--- config.mk ---
export PLATFORM = ihp-sg13g2
export DESIGN_NAME = alu_array_pipe
export DESIGN_NICKNAME = d
export VERILOG_FILES = /design/src/rtl/alu_array_pipe.sv
export SDC_FILE = /design/constraint.sdc
export NUM_CORES = 1
export LEC_CHECK = 0
export BUFFER_PORTS_ARGS = -buffer_cell sg13g2_buf_4
export CELL_PAD_IN_SITES_DETAIL_PLACEMENT = 1
export CELL_PAD_IN_SITES_GLOBAL_PLACEMENT = 1
export CORE_MARGIN = 30
export CORE_UTILIZATION = 51
export DETAILED_ROUTE_END_ITERATION = 6
export GPL_ROUTABILITY_DRIVEN = 0
export PLACE_DENSITY = 0.88
export SYNTH_ARGS = -nofsm -noshare
export SYNTH_HDL_FRONTEND = slang
export SYNTH_SLANG_ARGS = --single-unit
--- constraint.sdc ---
create_clock -name wb_clk_i -period 4.55 [get_ports wb_clk_i]
set_clock_uncertainty 0.15 [all_clocks]
set_input_delay 0.455 -clock wb_clk_i [delete_from_list [all_inputs] [get_ports wb_clk_i]]
set_output_delay 0.455 -clock wb_clk_i [all_outputs]
set_load 0.01 [all_outputs]
--- src/rtl/alu_array_pipe.sv ---
// -----------------------------------------------------------------------------
// alu_array_pipe
//
// Array of CHANNELS independent unsigned ALU channels behind a two-stage
// valid/ready pipeline. Stage 1 captures operands, opcodes and the accumulator
// clear bit; stage 2 computes and holds result and flags. Every channel owns a
// (WIDTH+1)-bit accumulator with a sticky overflow bit.
//
// Ports
//   wb_clk_i   : clock, rising edge
//   wb_rst_i   : asynchronous active-high reset
//   in_valid   : input transaction presented
//   in_ready   : input transaction accepted this cycle
//   a_i, b_i   : operands, channel k at [k*WIDTH +: WIDTH]
//   op_i       : opcodes, channel k at [k*3 +: 3]
//   acc_clr_i  : clear all accumulators with this transaction
//   out_valid  : result_o / flags_o hold a valid result
//   out_ready  : downstream takes the result
//   result_o   : results, channel k at [k*(WIDTH+1) +: WIDTH+1]
//   flags_o    : flags, channel k at [k*2 +: 2] = {ovf, zero}
// -----------------------------------------------------------------------------
module alu_array_pipe #(
  parameter int WIDTH    = 4,
  parameter int CHANNELS = 2
) (
  input  logic                          wb_clk_i,
  input  logic                          wb_rst_i,
  input  logic                          in_valid,
  output logic                          in_ready,
  input  logic [CHANNELS*WIDTH-1:0]     a_i,
  input  logic [CHANNELS*WIDTH-1:0]     b_i,
  input  logic [CHANNELS*3-1:0]         op_i,
  input  logic                          acc_clr_i,
  output logic                          out_valid,
  input  logic                          out_ready,
  output logic [CHANNELS*(WIDTH+1)-1:0] result_o,
  output logic [CHANNELS*2-1:0]         flags_o
);

  localparam int RW = WIDTH + 1;

  localparam logic [2:0] OP_ADD  = 3'd0;
  localparam logic [2:0] OP_SUB  = 3'd1;
  localparam logic [2:0] OP_AND  = 3'd2;
  localparam logic [2:0] OP_OR   = 3'd3;
  localparam logic [2:0] OP_XOR  = 3'd4;
  localparam logic [2:0] OP_ACC  = 3'd5;
  localparam logic [2:0] OP_CMP  = 3'd6;
  localparam logic [2:0] OP_PASS = 3'd7;

  // Returns {raw_ovf, result}. For ACC the raw ovf is the wrap of this
  // addition only; the sticky part is merged by the caller.
  function automatic logic [RW:0] alu_fn(
    input logic [2:0]       op,
    input logic [WIDTH-1:0] a,
    input logic [WIDTH-1:0] b,
    input logic [RW-1:0]    acc_base
  );
    logic [RW-1:0] res;
    logic          ovf;
    logic [RW:0]   acc_sum;
    res     = '0;
    ovf     = 1'b0;
    acc_sum = {1'b0, acc_base} + {2'b00, a};
    case (op)
      OP_ADD: begin
        res = {1'b0, a} + {1'b0, b};
        ovf = res[WIDTH];
      end
      OP_SUB: begin
        res = {1'b0, a} - {1'b0, b};
        ovf = (a < b);
      end
      OP_AND: res = {1'b0, a & b};
      OP_OR:  res = {1'b0, a | b};
      OP_XOR: res = {1'b0, a ^ b};
      OP_ACC: begin
        res = acc_sum[RW-1:0];
        ovf = acc_sum[RW];
      end
      OP_CMP: begin
        res[1] = (a == b);
        res[0] = (a < b);
      end
      default: res = {1'b0, a};
    endcase
    return {ovf, res};
  endfunction

  logic                      r_vld_p1;
  logic                      r_vld_p2;
  logic [CHANNELS*WIDTH-1:0] r_a_p1;
  logic [CHANNELS*WIDTH-1:0] r_b_p1;
  logic [CHANNELS*3-1:0]     r_op_p1;
  logic                      r_clr_p1;
  logic                      w_adv2;
  logic                      w_accept;

  // in_ready depends only on state and out_ready, never on in_valid.
  assign w_adv2    = r_vld_p1 & (~r_vld_p2 | out_ready);
  assign in_ready  = ~r_vld_p1 | w_adv2;
  assign w_accept  = in_valid & in_ready;
  assign out_valid = r_vld_p2;

  always_ff @(posedge wb_clk_i or posedge wb_rst_i) begin
    if (wb_rst_i) begin
      r_vld_p1 <= 1'b0;
      r_vld_p2 <= 1'b0;
    end else begin
      if (w_accept)    r_vld_p1 <= 1'b1;
      else if (w_adv2) r_vld_p1 <= 1'b0;
      if (w_adv2)         r_vld_p2 <= 1'b1;
      else if (out_ready) r_vld_p2 <= 1'b0;
    end
  end

  // ---- stage 1: capture operands, opcodes and clear bit ----
  always_ff @(posedge wb_clk_i) begin
    if (w_accept) begin
      r_a_p1   <= a_i;
      r_b_p1   <= b_i;
      r_op_p1  <= op_i;
      r_clr_p1 <= acc_clr_i;
    end
  end

  // ---- stage 2: compute per channel, update accumulators, hold outputs ----
  for (genvar g = 0; g < CHANNELS; g++) begin : g_ch
    logic [RW-1:0]    r_acc;
    logic             r_ovf;
    logic [RW-1:0]    r_res_p2;
    logic [1:0]       r_flg_p2;
    logic [2:0]       w_op;
    logic [WIDTH-1:0] w_a;
    logic [WIDTH-1:0] w_b;
    logic [RW-1:0]    w_acc_base;
    logic             w_ovf_base;
    logic [RW-1:0]    w_res;
    logic             w_ovf_raw;
    logic             w_ovf_flag;

    assign w_op = r_op_p1[g*3 +: 3];
    assign w_a  = r_a_p1[g*WIDTH +: WIDTH];
    assign w_b  = r_b_p1[g*WIDTH +: WIDTH];

    // Clear takes effect before this transaction's own op.
    assign w_acc_base = r_clr_p1 ? '0 : r_acc;
    assign w_ovf_base = r_clr_p1 ? 1'b0 : r_ovf;

    assign {w_ovf_raw, w_res} = alu_fn(w_op, w_a, w_b, w_acc_base);
    assign w_ovf_flag = (w_op == OP_ACC) ? (w_ovf_base | w_ovf_raw) : w_ovf_raw;

    // Accumulator state moves only on the stage 1 -> 2 transfer, so stalls
    // can never apply an ACC twice.
    always_ff @(posedge wb_clk_i or posedge wb_rst_i) begin
      if (wb_rst_i) begin
        r_acc    <= '0;
        r_ovf    <= 1'b0;
        r_res_p2 <= '0;
        r_flg_p2 <= 2'b00;
      end else if (w_adv2) begin
        r_res_p2 <= w_res;
        r_flg_p2 <= {w_ovf_flag, (w_res[WIDTH-1:0] == '0)};
        if (w_op == OP_ACC) begin
          r_acc <= w_res;
          r_ovf <= w_ovf_flag;
        end else if (r_clr_p1) begin
          r_acc <= '0;
          r_ovf <= 1'b0;
        end
      end
    end

    assign result_o[g*RW +: RW] = r_res_p2;
    assign flags_o[g*2 +: 2]    = r_flg_p2;
  end

endmodule
After elaboration in Yosys (flattened, before gate mapping)
Cells that the tools add are included.
{"block": "op_classes", "add_sub_neg": 6, "magnitude_cmp": 2, "n_eq_ne": 14, "n_mux": 20, "n_bitwise": 14, "n_reduce_logical": 6}
{"op": "3-bit one-hot mux with 7 select lines", "count": 2}
{"op": "2-bit one-hot mux with 7 select lines", "count": 2}
{"op": "5-bit 2-to-1 mux", "count": 4}
{"op": "3-bit equality test, second input constant", "count": 6}
{"op": "5-bit by 4-bit adder with 6-bit output", "count": 2}
{"op": "3-bit by 2-bit equality test with 1-bit output, second input constant", "count": 4}
{"op": "4-bit by 4-bit adder with 5-bit output", "count": 2}
{"op": "1-bit 2-to-1 mux", "count": 10}
{"op": "4-bit by 4-bit subtractor with 5-bit output", "count": 2}
{"op": "4-bit AND", "count": 2}
{"op": "4-bit equality test", "count": 2}
{"op": "4-bit logical NOT", "count": 2}
{"op": "4-bit less-than comparator", "count": 2}
{"op": "4-bit OR", "count": 2}
{"op": "4-bit bitwise XOR", "count": 2}
{"op": "3-bit by 1-bit equality test with 1-bit output, second input constant", "count": 2}
{"op": "3-bit logical NOT", "count": 2}
{"op": "1-bit one-hot mux with 3 select lines", "count": 2}
{"op": "1-bit OR", "count": 4}
{"op": "2-bit nonzero test", "count": 2}
{"op": "1-bit AND", "count": 2}
{"op": "1-bit NOT", "count": 2}
{"block": "word_totals", "register_bits": 51, "elab_cells": 76}

Depth between registers and ports, before layout
Gate-level depths: netlist of the first run.
{"block": "depth", "depth_word": 6, "ltp_mapped": 9, "ltp_nobuf": 7}

Worst setup path after synthesis of the first run
No wires, ideal clock.
{"block": "synth_path", "kind": "input-to-reg", "startpoint": "input port out_ready", "endpoint": "register g_ch[0].r_flg_p2[0]", "setup_time_ns": 0.117, "arrival_ns": 1.241, "setup_slack_ns": 3.042, "cell_stages": 8, "cell_sequence": "nand2b_1 > and2_1 > buf_1 > o21ai_1 > a221oi_1 > o21ai_1 > nor4_2 > a21o_1"}
{"block": "synth_via", "elab_chain_cells": 2}
{"element": "start, declared", "line_no": "35", "rtl": "input logic out_ready,"}
{"element": "1-bit OR", "line_no": "100", "rtl": "assign w_adv2 = r_vld_p1 & (~r_vld_p2 | out_ready);"}
{"element": "1-bit AND", "line_no": "100"}
{"element": "end signal, assigned", "line_no": "163", "rtl": "r_flg_p2 <= {w_ovf_flag, (w_res[WIDTH-1:0] == '0)};"}
{"element": "end, declared", "line_no": "132", "rtl": "logic [1:0] r_flg_p2;"}
Every way passes these cells.
A chain may end at the register's enable or synchronous reset.

Worst setup path after layout of the first run
{"block": "layout_path", "startpoint": "register r_a_p1[4]", "endpoint": "register g_ch[1].r_flg_p2[0]"}
{"block": "layout_via", "elab_chain_cells": 3, "word_cells_on_any_way": 11}
{"element": "start, declared", "line_no": "92", "rtl": "logic [CHANNELS*WIDTH-1:0] r_a_p1;"}
{"element": "start signal, assigned", "line_no": "120", "rtl": "r_a_p1 <= a_i;"}
{"element": "5-bit by 4-bit adder with 6-bit output (tied with other cells)", "line_no": "64", "rtl": "acc_sum = {1'b0, acc_base} + {2'b00, a};"}
{"element": "2-bit one-hot mux with 7 select lines / 3-bit one-hot mux with 7 select lines (equally long branches)", "line_no": "65", "rtl": "case (op)"}
{"element": "4-bit logical NOT *", "line_no": "163"}
{"element": "end signal, assigned", "line_no": "163"}
{"element": "end, declared", "line_no": "132"}
Every way passes the cells marked *; elsewhere a longest branch is shown, timed or not.

==> out/results.ini, run 1 <==
[placement]
dp_hpwl_um=12200
dp.cells=546
place_area_um2=7550
numPortBuffers=42

[setup_path]
critPathMaxFanout=8
cp-start-kind=register
crit_type=register to register
arrival_ns=1.86
required_ns=4.52
end_kind=register

[floorplan]
tap_cells=0
die-area_um2=31600
fp-row-count=31
io_pins=43
dieWidth_um=178
core_area_um2=13700
start_util_pct=51.5
die_h_um=178

[route]
drc_errors=0
vias=3648
ant_nets=0
dr.pass1.iters=4
routedWlPerCell_um=27.3
dr.first_iter.drc_count=196
viasPerCell=6.51
routed_wl_um=15300

[timing]
final_max_slew_viol_count=0
rsz0062_at_grt=no
tightest_slew_ns=0.330
hold_violations=0
period_share_pct=41.7
totalNegativeSetupSlack_ns=0
setup_violations=0
drv_fanout=0
fmax_ghz=0.528
relSlewSlack_pct=86.8
min_period_ns=1.90

[flow_run]
drv_cap=0

[finish]
diodes=0
area_delta_synth_final_pct=8.95
drive_gt1_share_pct=10.5
final_area_um2=7710
final_common_cell=o21ai_1
fin_cells=560
layout.nets=584
final_cell_mix=o21ai_1, buf_4, dfrbpq_1, buf_1

[cts]
numCtsBuffers=9
root_buffer=buf_4
postCtsHoldBufs=0
clk_pin_slew_worst_paths_ns=0.05
postCtsSetupRepairBufs=0
cts_resized=0
clk_latency_ns=0.24
h-tree-depth=3
tritoncts=built
cts_sinks=51
cts_buffer_depth=2

[global_routing]
grt_pass1_vias=3554
grt_overflow=0
grt_start_max_net_pins=9
grt_pass1_wl_um=23900
antenna_found_initial=0
grtUsageTotal_pct=6.52

[pwr]
p_leak_nw=359
p_total_w=0.00142
ir_worst_vdd_mv=2.34
power_density_nw_per_um2=184

[logic_synthesis]
syn_area_um2=7070
synth-simple-area-share_pct=22.3
synth_cell_types=36
synth_mux_area_share_pct=8.49
yosys_warnings=1
synth_comb_area_leader=simple AND/OR/NAND/NOR gates
synth_compound_area_share_pct=19.6
yosys.area_share.xor_xnor_pct=3.90
synth-seq-cells=51
synthCells=482
avgSynthCellArea_um2=14.7
ys_seq_area_share_pct=35.3

[run_status]
outcome=completed

[min_path]
hold_path_class=register to register

## sequential cells by signal, summed over array words and instances (netlist names)
name	cells
g_ch.r_acc	10
g_ch.r_res_p2	10
r_a_p1	8
r_b_p1	8
r_op_p1	6
g_ch.r_flg_p2	4
g_ch.r_ovf	2
out_valid	1
r_clr_p1	1
r_vld_p1	1
## worst max-delay path, stage by stage (launching register included)
cell and delay, ns:
dfrbpq_1 0.26, buf_1 0.22, a22oi_1 0.12, o21ai_1 0.11, o21ai_1 0.18, xnor2_1 0.13, mux2_1 0.20, a221oi_1 0.25
a21o_1 0.17
## where the power goes
group	total (W)	switching, W	internal, W
sequential	0.000769	0.0000565	0.000712
combinational	0.000463	0.000253	0.000210
clock	0.000184	0.000107	0.0000765
total	0.00142	0.000417	0.000998
## synth_stat cells (all sizes together)
master	count	area share, %
nand3b	6	1.1
and2	10	1.3
nand2b	15	1.9
a221oi	9	1.8
and4	2	0.41
a21oi	40	5.3
xor2	4	0.82
or3	3	0.54
nor4	3	0.62
nand2	38	3.9
a22oi	16	2.5
nor2b	13	1.8
a21o	12	2.2
buf	44	8.7
nor2	34	3.5
mux2	33	8.5
or4	2	0.41
inv	21	1.6
nor3	10	1.3
nand4	10	1.5
o21ai	61	7.8
xnor2	15	3.1
and3	6	1.1
nand3	17	2.2
or2	6	0.77
dfrbpq	51	35
tiehi	1	0.10
## per-stage QoR
| step | utilization, % | setup slack [ns] | hold slack, ns |
|---|---|---|---|
| finish | 56.1 | 2.65 | 0.151 |
| global route | 56.1 | 2.51 | 0.176 |
| CTS | 56.1 | 2.67 | 0.157 |
| detailed placement | 55.0 | 2.69 | 0.141 |
| global placement | 55.0 | 2.76 | 0.132 |
| floorplan | - | 3.04 | 0.112 |
## path summary, 6_finish.rpt
kind	start	end	slack, ns	depth (start not counted)
worst min-delay path	g_ch[0].r_ovf$_DFFE_PP0P_	g_ch[0].r_ovf$_DFFE_PP0P_	0.15	2
worst max register to register	r_a_p1[4]$_DFFE_PP_	g_ch[1].r_flg_p2[0]$_DFFE_PP0P_	2.65	8
max in group asynchronous	wb_rst_i	g_ch[1].r_acc[4]$_DFFE_PP0P_	3.36	4
min in group asynchronous	wb_rst_i	g_ch[0].r_flg_p2[1]$_DFFE_PP0P_	0.39	2
worst min register to register	g_ch[0].r_ovf$_DFFE_PP0P_	g_ch[0].r_ovf$_DFFE_PP0P_	0.15	2
worst max-delay path	r_a_p1[4]$_DFFE_PP_	g_ch[1].r_flg_p2[0]$_DFFE_PP0P_	2.65	8
## cell families (layout without fill, tap and decap cells)
family,after synthesis,in the layout
compound gates,138,138
xor+xnor,19,19
buf+inv,65,121
flops,51,51
mux,33,33
other cells,1,23
simple gates,175,175
## area by class of cell
cell class | count | area (um^2)
clock buffer | 9 | 131
clock inverter | 5 | 27.2
fill | 977 | 6020
multi-input combinational | 365 | 3840
tie | 23 | 167
inverter | 21 | 114
timing repair buffer | 86 | 929
sequential | 51 | 2500
## routing by layer
| metal | vias to the layer above | GRT usage [%] | routed length, um |
|---|---|---|---|
| Metal5 | - | 0 | 14 |
| Metal4 | 4 | 0 | 470 |
| Metal3 | 82 | 7.83 | 5380 |
| Metal2 | 1712 | 19.6 | 9410 |
| Metal1 | 1850 | - | - |
Power figures use the tool's default switching activity.
==> run 2: changes to the inputs <==
--- a/config.mk
+++ b/config.mk
@@ -5,14 +5,15 @@
 export SDC_FILE = /design/constraint.sdc
 export NUM_CORES = 1
 export LEC_CHECK = 0
+export ABC_AREA = 1
 export BUFFER_PORTS_ARGS = -buffer_cell sg13g2_buf_4
 export CELL_PAD_IN_SITES_DETAIL_PLACEMENT = 1
 export CELL_PAD_IN_SITES_GLOBAL_PLACEMENT = 1
 export CORE_MARGIN = 30
-export CORE_UTILIZATION = 51
+export CORE_UTILIZATION = 46
 export DETAILED_ROUTE_END_ITERATION = 6
 export GPL_ROUTABILITY_DRIVEN = 0
-export PLACE_DENSITY = 0.88
+export PLACE_DENSITY = 0.84
 export SYNTH_ARGS = -nofsm -noshare
 export SYNTH_HDL_FRONTEND = slang
 export SYNTH_SLANG_ARGS = --single-unit
==> constraint.sdc (replaced) <==
create_clock -name wb_clk_i -period 1.8 [get_ports wb_clk_i]
set_clock_uncertainty 0.15 [all_clocks]
set_input_delay 0.18 -clock wb_clk_i [delete_from_list [all_inputs] [get_ports wb_clk_i]]
set_output_delay 0.18 -clock wb_clk_i [all_outputs]
set_load 0.01 [all_outputs]
==> run 2 against run 1 <==
Count of clock-buffer cells in the layout did not move. Combinational power rose by 140%. Sequential power rose to 2.6 times the previous value. Cell count rose by 5.0%. Worst hold slack got worse by 0.13 ns. Setup slack got worse by 2.5 ns. Design area fell by 3.8%. Highest routed layer is now Metal4.
==> out/results.ini, run 2 <==
[cts]
root_buffer=buf_4
cts_buffer_depth=2
h-tree-depth=3
clk_latency_ns=0.24
numCtsBuffers=9
clk_pin_slew_worst_paths_ns=0.05
cts_sinks=51
postCtsSetupRepairBufs=0
tritoncts=built

[global_routing]
grt_pass1_wl_um=21700
grt_start_max_net_pins=9
grt_pass1_vias=3488
antenna_found_initial=0
grt_overflow=0
grtUsageTotal_pct=6.00

[setup_path]
required_ns=1.77
end_kind=register
cp-start-kind=register
worstReg2RegEnd=g_ch[1].r_flg_p2[0]$_DFFE_PP0P_
r2r_setup_slack_ns=0.13
arrival_ns=1.63
crit_type=register to register
worstSetupEndpoint=g_ch[1].r_flg_p2[0]$_DFFE_PP0P_
r2r_start=r_clr_p1$_DFFE_PP_
reg2reg_depth=12
critPathMaxFanout=8
crit_path_start=r_clr_p1$_DFFE_PP_

[route]
dr.first_iter.drc_count=137
vias=3258
drc_errors=0
ant_nets=0
dr.pass1.iters=4
routed_wl_um=13700
viasPerCell=5.54
routedWlPerCell_um=23.3

[logic_synthesis]
synthFlopType=dfrbpq_1
yosys.area.top_type=dfrbpq_1
yosys-top-cells-count=nand2_1, nor2_1, inv_1, a21oi_1, dfrbpq_1
ys_seq_area_share_pct=39.9
yosysMostFrequentCell=nand2_1
synth-seq-cells=51
synthCells=481
syn_area_um2=6260
synth_cell_types=30
synth_top_area_share_pct=39.9
yosys_warnings=1
synthTopCellsByArea=dfrbpq_1, nand2_1, nor2_1, a21oi_1, nand3_1
avgSynthCellArea_um2=13.0

[finish]
area_delta_synth_final_pct=18.4
drive_gt1_share_pct=13.9
final_common_cell=nand2_1
utilization_pct=56.3
final_cell_mix=nand2_1, nor2_1, inv_1
reg.largest.list=g_ch.r_acc: 10 flops, g_ch.r_res_p2: 10 flops
seqCellArea_um2=2500
layout.nets=612
diodes=0
final_area_um2=7410
fill_cells=950
multi_input_area_um2=3070

[timing]
min_period_ns=1.67
setup_violations=0
rsz0062_at_grt=no
tightest_slew_ns=0.363
drv_fanout=0
relSlewSlack_pct=85.5
totalNegativeSetupSlack_ns=0
hold_violations=0
period_share_pct=92.6
whs_ns=0.0255
final_max_slew_viol_count=0
fmax_ghz=0.600

[floorplan]
tap_cells=0
core_area_um2=13200
die-area_um2=31200
die_h_um=177
io_pins=43
fp-row-count=30
start_util_pct=47.5
dieWidth_um=177

[pwr]
ir_worst_vdd_mv=8.94
power_density_nw_per_um2=483
p_leak_nw=343

[flow_run]
drv_cap=0

[run_status]
outcome=completed

[placement]
numPortBuffers=42
dp_hpwl_um=11000
place_area_um2=6880

[min_path]
hold_path_class=input pin to register

-- run 2: cells by family after synthesis --
family | synth area share, %
AO/OA/AOI/OAI | 12.0
XOR/XNOR | 1.39
buffers and inverters | 10.8
flip-flops | 39.9
multiplexers | 1.74
other | 0.116
AND/OR/NAND/NOR | 34.0
-- run 2: how the worst min path moves through the flow --
stage	cells after the start	end	start
final	4	out_valid$_DFFE_PP0P_	out_ready
after global routing	4	out_valid$_DFFE_PP0P_	out_ready
after CTS	4	out_valid$_DFFE_PP0P_	out_ready
after detailed placement	2	g_ch[0].r_flg_p2[0]$_DFFE_PP0P_	g_ch[0].r_flg_p2[0]$_DFFE_PP0P_
after global placement	2	g_ch[0].r_res_p2[0]$_DFFE_PP0P_	g_ch[0].r_res_p2[0]$_DFFE_PP0P_
after floorplan	2	g_ch[0].r_acc[3]$_DFFE_PP0P_	g_ch[0].r_acc[3]$_DFFE_PP0P_
-- run 2: routing by layer --
layer	global-route usage (%)	vias up	share of wire [%]	wire, um
Metal2	14.1	1456	52	7200
Metal5	0	-	0	0
Metal3	10.2	35	46	6320
Metal1	-	1767	-	-
Metal4	0	0	1.5	199
-- run 2: cell type report --
class	instances	share of cell area [%]
Clock buffer	9	1.76
Clock inverter	5	0.367
Inverter	58	4.77
Multi-Input combinational cell	353	41.5
Sequential cell	51	33.7
Tie cell	23	2.25
Timing Repair Buffer	89	15.6
-- run 2: power breakdown --
group	internal, W	switching [W]
sequential	0.00187	0.000138
clock	0.000193	0.000267
combinational	0.000481	0.000630
total	0.00255	0.00103
-- run 2: critical path, cell delays in order, from the launching register on --
cell,delay (ns)
dfrbpq_1,0.34
inv_16,0.05
buf_1,0.17
nand3_1,0.19
o21ai_1,0.15
nand2b_2,0.09
nand2_2,0.04
nand2_2,0.06
nand3_1,0.08
nand2_2,0.06
nor2b_2,0.08
nand2_2,0.06
nand2_2,0.03
-- run 2: timing repair --
action                     4_1_cts  5_1_grt
hold buffers                    23        0
gates resized for setup          0        0
setup endpoints to repair        0        0
hold endpoints to repair        23        0
-- run 2: metrics by stage --
stage | total power [W] | setup slack (ns) | std cells
global route | 0.00379 | 0.00655 | 588
finish | 0.00358 | 0.133 | 588
global placement | 0.00306 | 0.243 | 551
detailed placement | 0.00311 | 0.166 | 551
floorplan | 0.00275 | 0.494 | 503
CTS | 0.00360 | 0.137 | 588
==> run 3: changes to the inputs <==
--- a/config.mk
+++ b/config.mk
@@ -5,12 +5,11 @@
 export SDC_FILE = /design/constraint.sdc
 export NUM_CORES = 1
 export LEC_CHECK = 0
-export ABC_AREA = 1
 export BUFFER_PORTS_ARGS = -buffer_cell sg13g2_buf_4
 export CELL_PAD_IN_SITES_DETAIL_PLACEMENT = 1
 export CELL_PAD_IN_SITES_GLOBAL_PLACEMENT = 1
 export CORE_MARGIN = 30
-export CORE_UTILIZATION = 46
+export CORE_UTILIZATION = 48
 export DETAILED_ROUTE_END_ITERATION = 6
 export GPL_ROUTABILITY_DRIVEN = 0
 export PLACE_DENSITY = 0.84
==> run 3 against run 2 <==
Critical path depth down 4. Die area increased by 5.5%. Non-clock buffer count grew 36. First-iteration DRC count grew 99%. Critical endpoint is now g_ch[0].r_flg_p2[0]$_DFFE_PP0P_.
==> out/results.ini, run 3 (synthesis gave the netlist of run 1 again) <==
[pwr]
p_int_w=0.00257
combPwrFrac_pct=33.3
p_sw_w=0.00106
power_density_nw_per_um2=441
p_leak_nw=387
p_total_w=0.00363
ir_worst_vdd_mv=9.10
sw_frac_of_total_pct=29.2
power.share.clock_pct=12.9
p_seq_share_pct=53.8

[timing]
final_max_slew_viol_count=0
fmax_ghz=0.603
worst_slack_ns=0.142
drv_fanout=0
whs_ns=0.0346
relSlewSlack_pct=84.5
rsz0062_at_grt=no
period_share_pct=92.1
setup_violations=0
totalNegativeSetupSlack_ns=0
hold_violations=0
min_period_ns=1.66
tightest_slew_ns=0.389

[cts]
cts_buffer_depth=2
cts_resized=0
cts_sinks=51
clk_pin_slew_worst_paths_ns=0.05
numCtsBuffers=9
tritoncts=built
clk_latency_ns=0.24
root_buffer=buf_4
h-tree-depth=3

[finish]
drive_gt1_share_pct=10.7
final_cell_mix=o21ai_1, buf_1, buf_4, dfrbpq_1
area_delta_synth_final_pct=16.4
diodes=0
final_common_cell=o21ai_1
reg.largest.list=g_ch.r_acc: 10 flops, g_ch.r_res_p2: 10 flops
final_area_um2=8230
layout.nets=623

[route]
routed_wl_um=15700
viasPerCell=6.22
dr.first_iter.drc_count=273
dr.pass1.iters=4
drc_errors=0
ant_nets=0
vias=3724
routedWlPerCell_um=26.2

[floorplan]
start_util_pct=48.3
dieWidth_um=181
die-area_um2=32900
fp-row-count=32
io_pins=43
core_area_um2=14600
tap_cells=0
die_h_um=181

[global_routing]
grtUsageTotal_pct=6.43
grt_pass1_vias=3825
grt_pass1_wl_um=25300
grt_start_max_net_pins=9
antenna_found_initial=0
grt_overflow=0

[placement]
dp_hpwl_um=12400
dp_slack_ns=0.131
place_area_um2=7670
numPortBuffers=42

[flow_run]
drv_cap=0

[min_path]
hold_path_class=input pin to register

[setup_path]
crit_type=register to register
required_ns=1.78
arrival_ns=1.63
critPathMaxFanout=8
cp-start-kind=register
end_kind=register

[run_status]
outcome=completed

-- run 3: cell count changes in the layout (fill, tap and decap cells not counted), sizes merged, moves of 11 or more --
cell and change:
a21oi -12, nand3 -25, nand2 -74, buf +35
mux2 +27, inv -37, o21ai +42, a21o +11
nor2 -40
-- run 3: final cells by class --
type | instances | area (um^2)
clock inverter | 5 | 27.2
timing repair buffer | 125 | 1450
sequential | 51 | 2500
multi-input combinational | 365 | 3840
inverter | 21 | 114
fill | 1034 | 6400
clock buffer | 9 | 131
tie | 23 | 167
-- run 3: worst max-delay path: stages, from the launching register on --
cell and delay [ns]:
dfrbpq_1 0.22, buf_1 0.17, a21o_1 0.15, a21oi_2 0.11, o21ai_1 0.13, o21ai_1 0.08
or4_1 0.26, nor4_2 0.15, a21o_1 0.13
-- run 3: path summary, 6_finish.rpt --
| path | startpoint | to | depth (start not counted) | slack, ns |
|---|---|---|---|---|
| hold reg to reg | g_ch[0].r_ovf$_DFFE_PP0P_ | g_ch[0].r_ovf$_DFFE_PP0P_ | 2 | 0.14 |
| setup reg to reg | r_a_p1[0]$_DFFE_PP_ | g_ch[0].r_flg_p2[0]$_DFFE_PP0P_ | 8 | 0.14 |
| min in group asynchronous | wb_rst_i | g_ch[0].r_acc[1]$_DFFE_PP0P_ | 2 | 0.18 |
| hold / removal | out_ready | out_valid$_DFFE_PP0P_ | 3 | 0.03 |
| max in group asynchronous | wb_rst_i | g_ch[1].r_acc[4]$_DFFE_PP0P_ | 4 | 0.90 |
| setup / recovery | r_a_p1[0]$_DFFE_PP_ | g_ch[0].r_flg_p2[0]$_DFFE_PP0P_ | 8 | 0.14 |
-- run 3: metal layers --
| layer | vias up | track usage (%) | wire, um |
|---|---|---|---|
| Metal1 | 1935 | - | - |
| Metal2 | 1699 | 18.4 | 9330 |
| Metal3 | 90 | 8.37 | 5760 |
| Metal4 | 0 | 0.147 | 619 |
| Metal5 | - | 0 | 0 |
-- run 3: per-stage QoR --
step                std cells  utilization [%]
global route              599             56.3
floorplan                 504                -
CTS                       597             56.2
finish                    599             56.3
global placement          559             52.4
detailed placement        559             52.4
-- run 3: what timing repair did --
action	in CTS	in global routing
setup buffers	0	2
endpoints found under the hold margin	24	0
hold buffers	24	0
endpoints found under the setup margin	0	1
-- run 3: power groups by stage --
stage	clock network (W)	registers (W)	logic, W
3_5_place_dp	0	0.00198	0.00117
4_1_cts	0.000474	0.00196	0.00121
6_report	0.000467	0.00195	0.00121
5_1_grt	0.000516	0.00198	0.00134
3_3_place_gp	0	0.00197	0.00114
2_1_floorplan	0	0.00192	0.000900
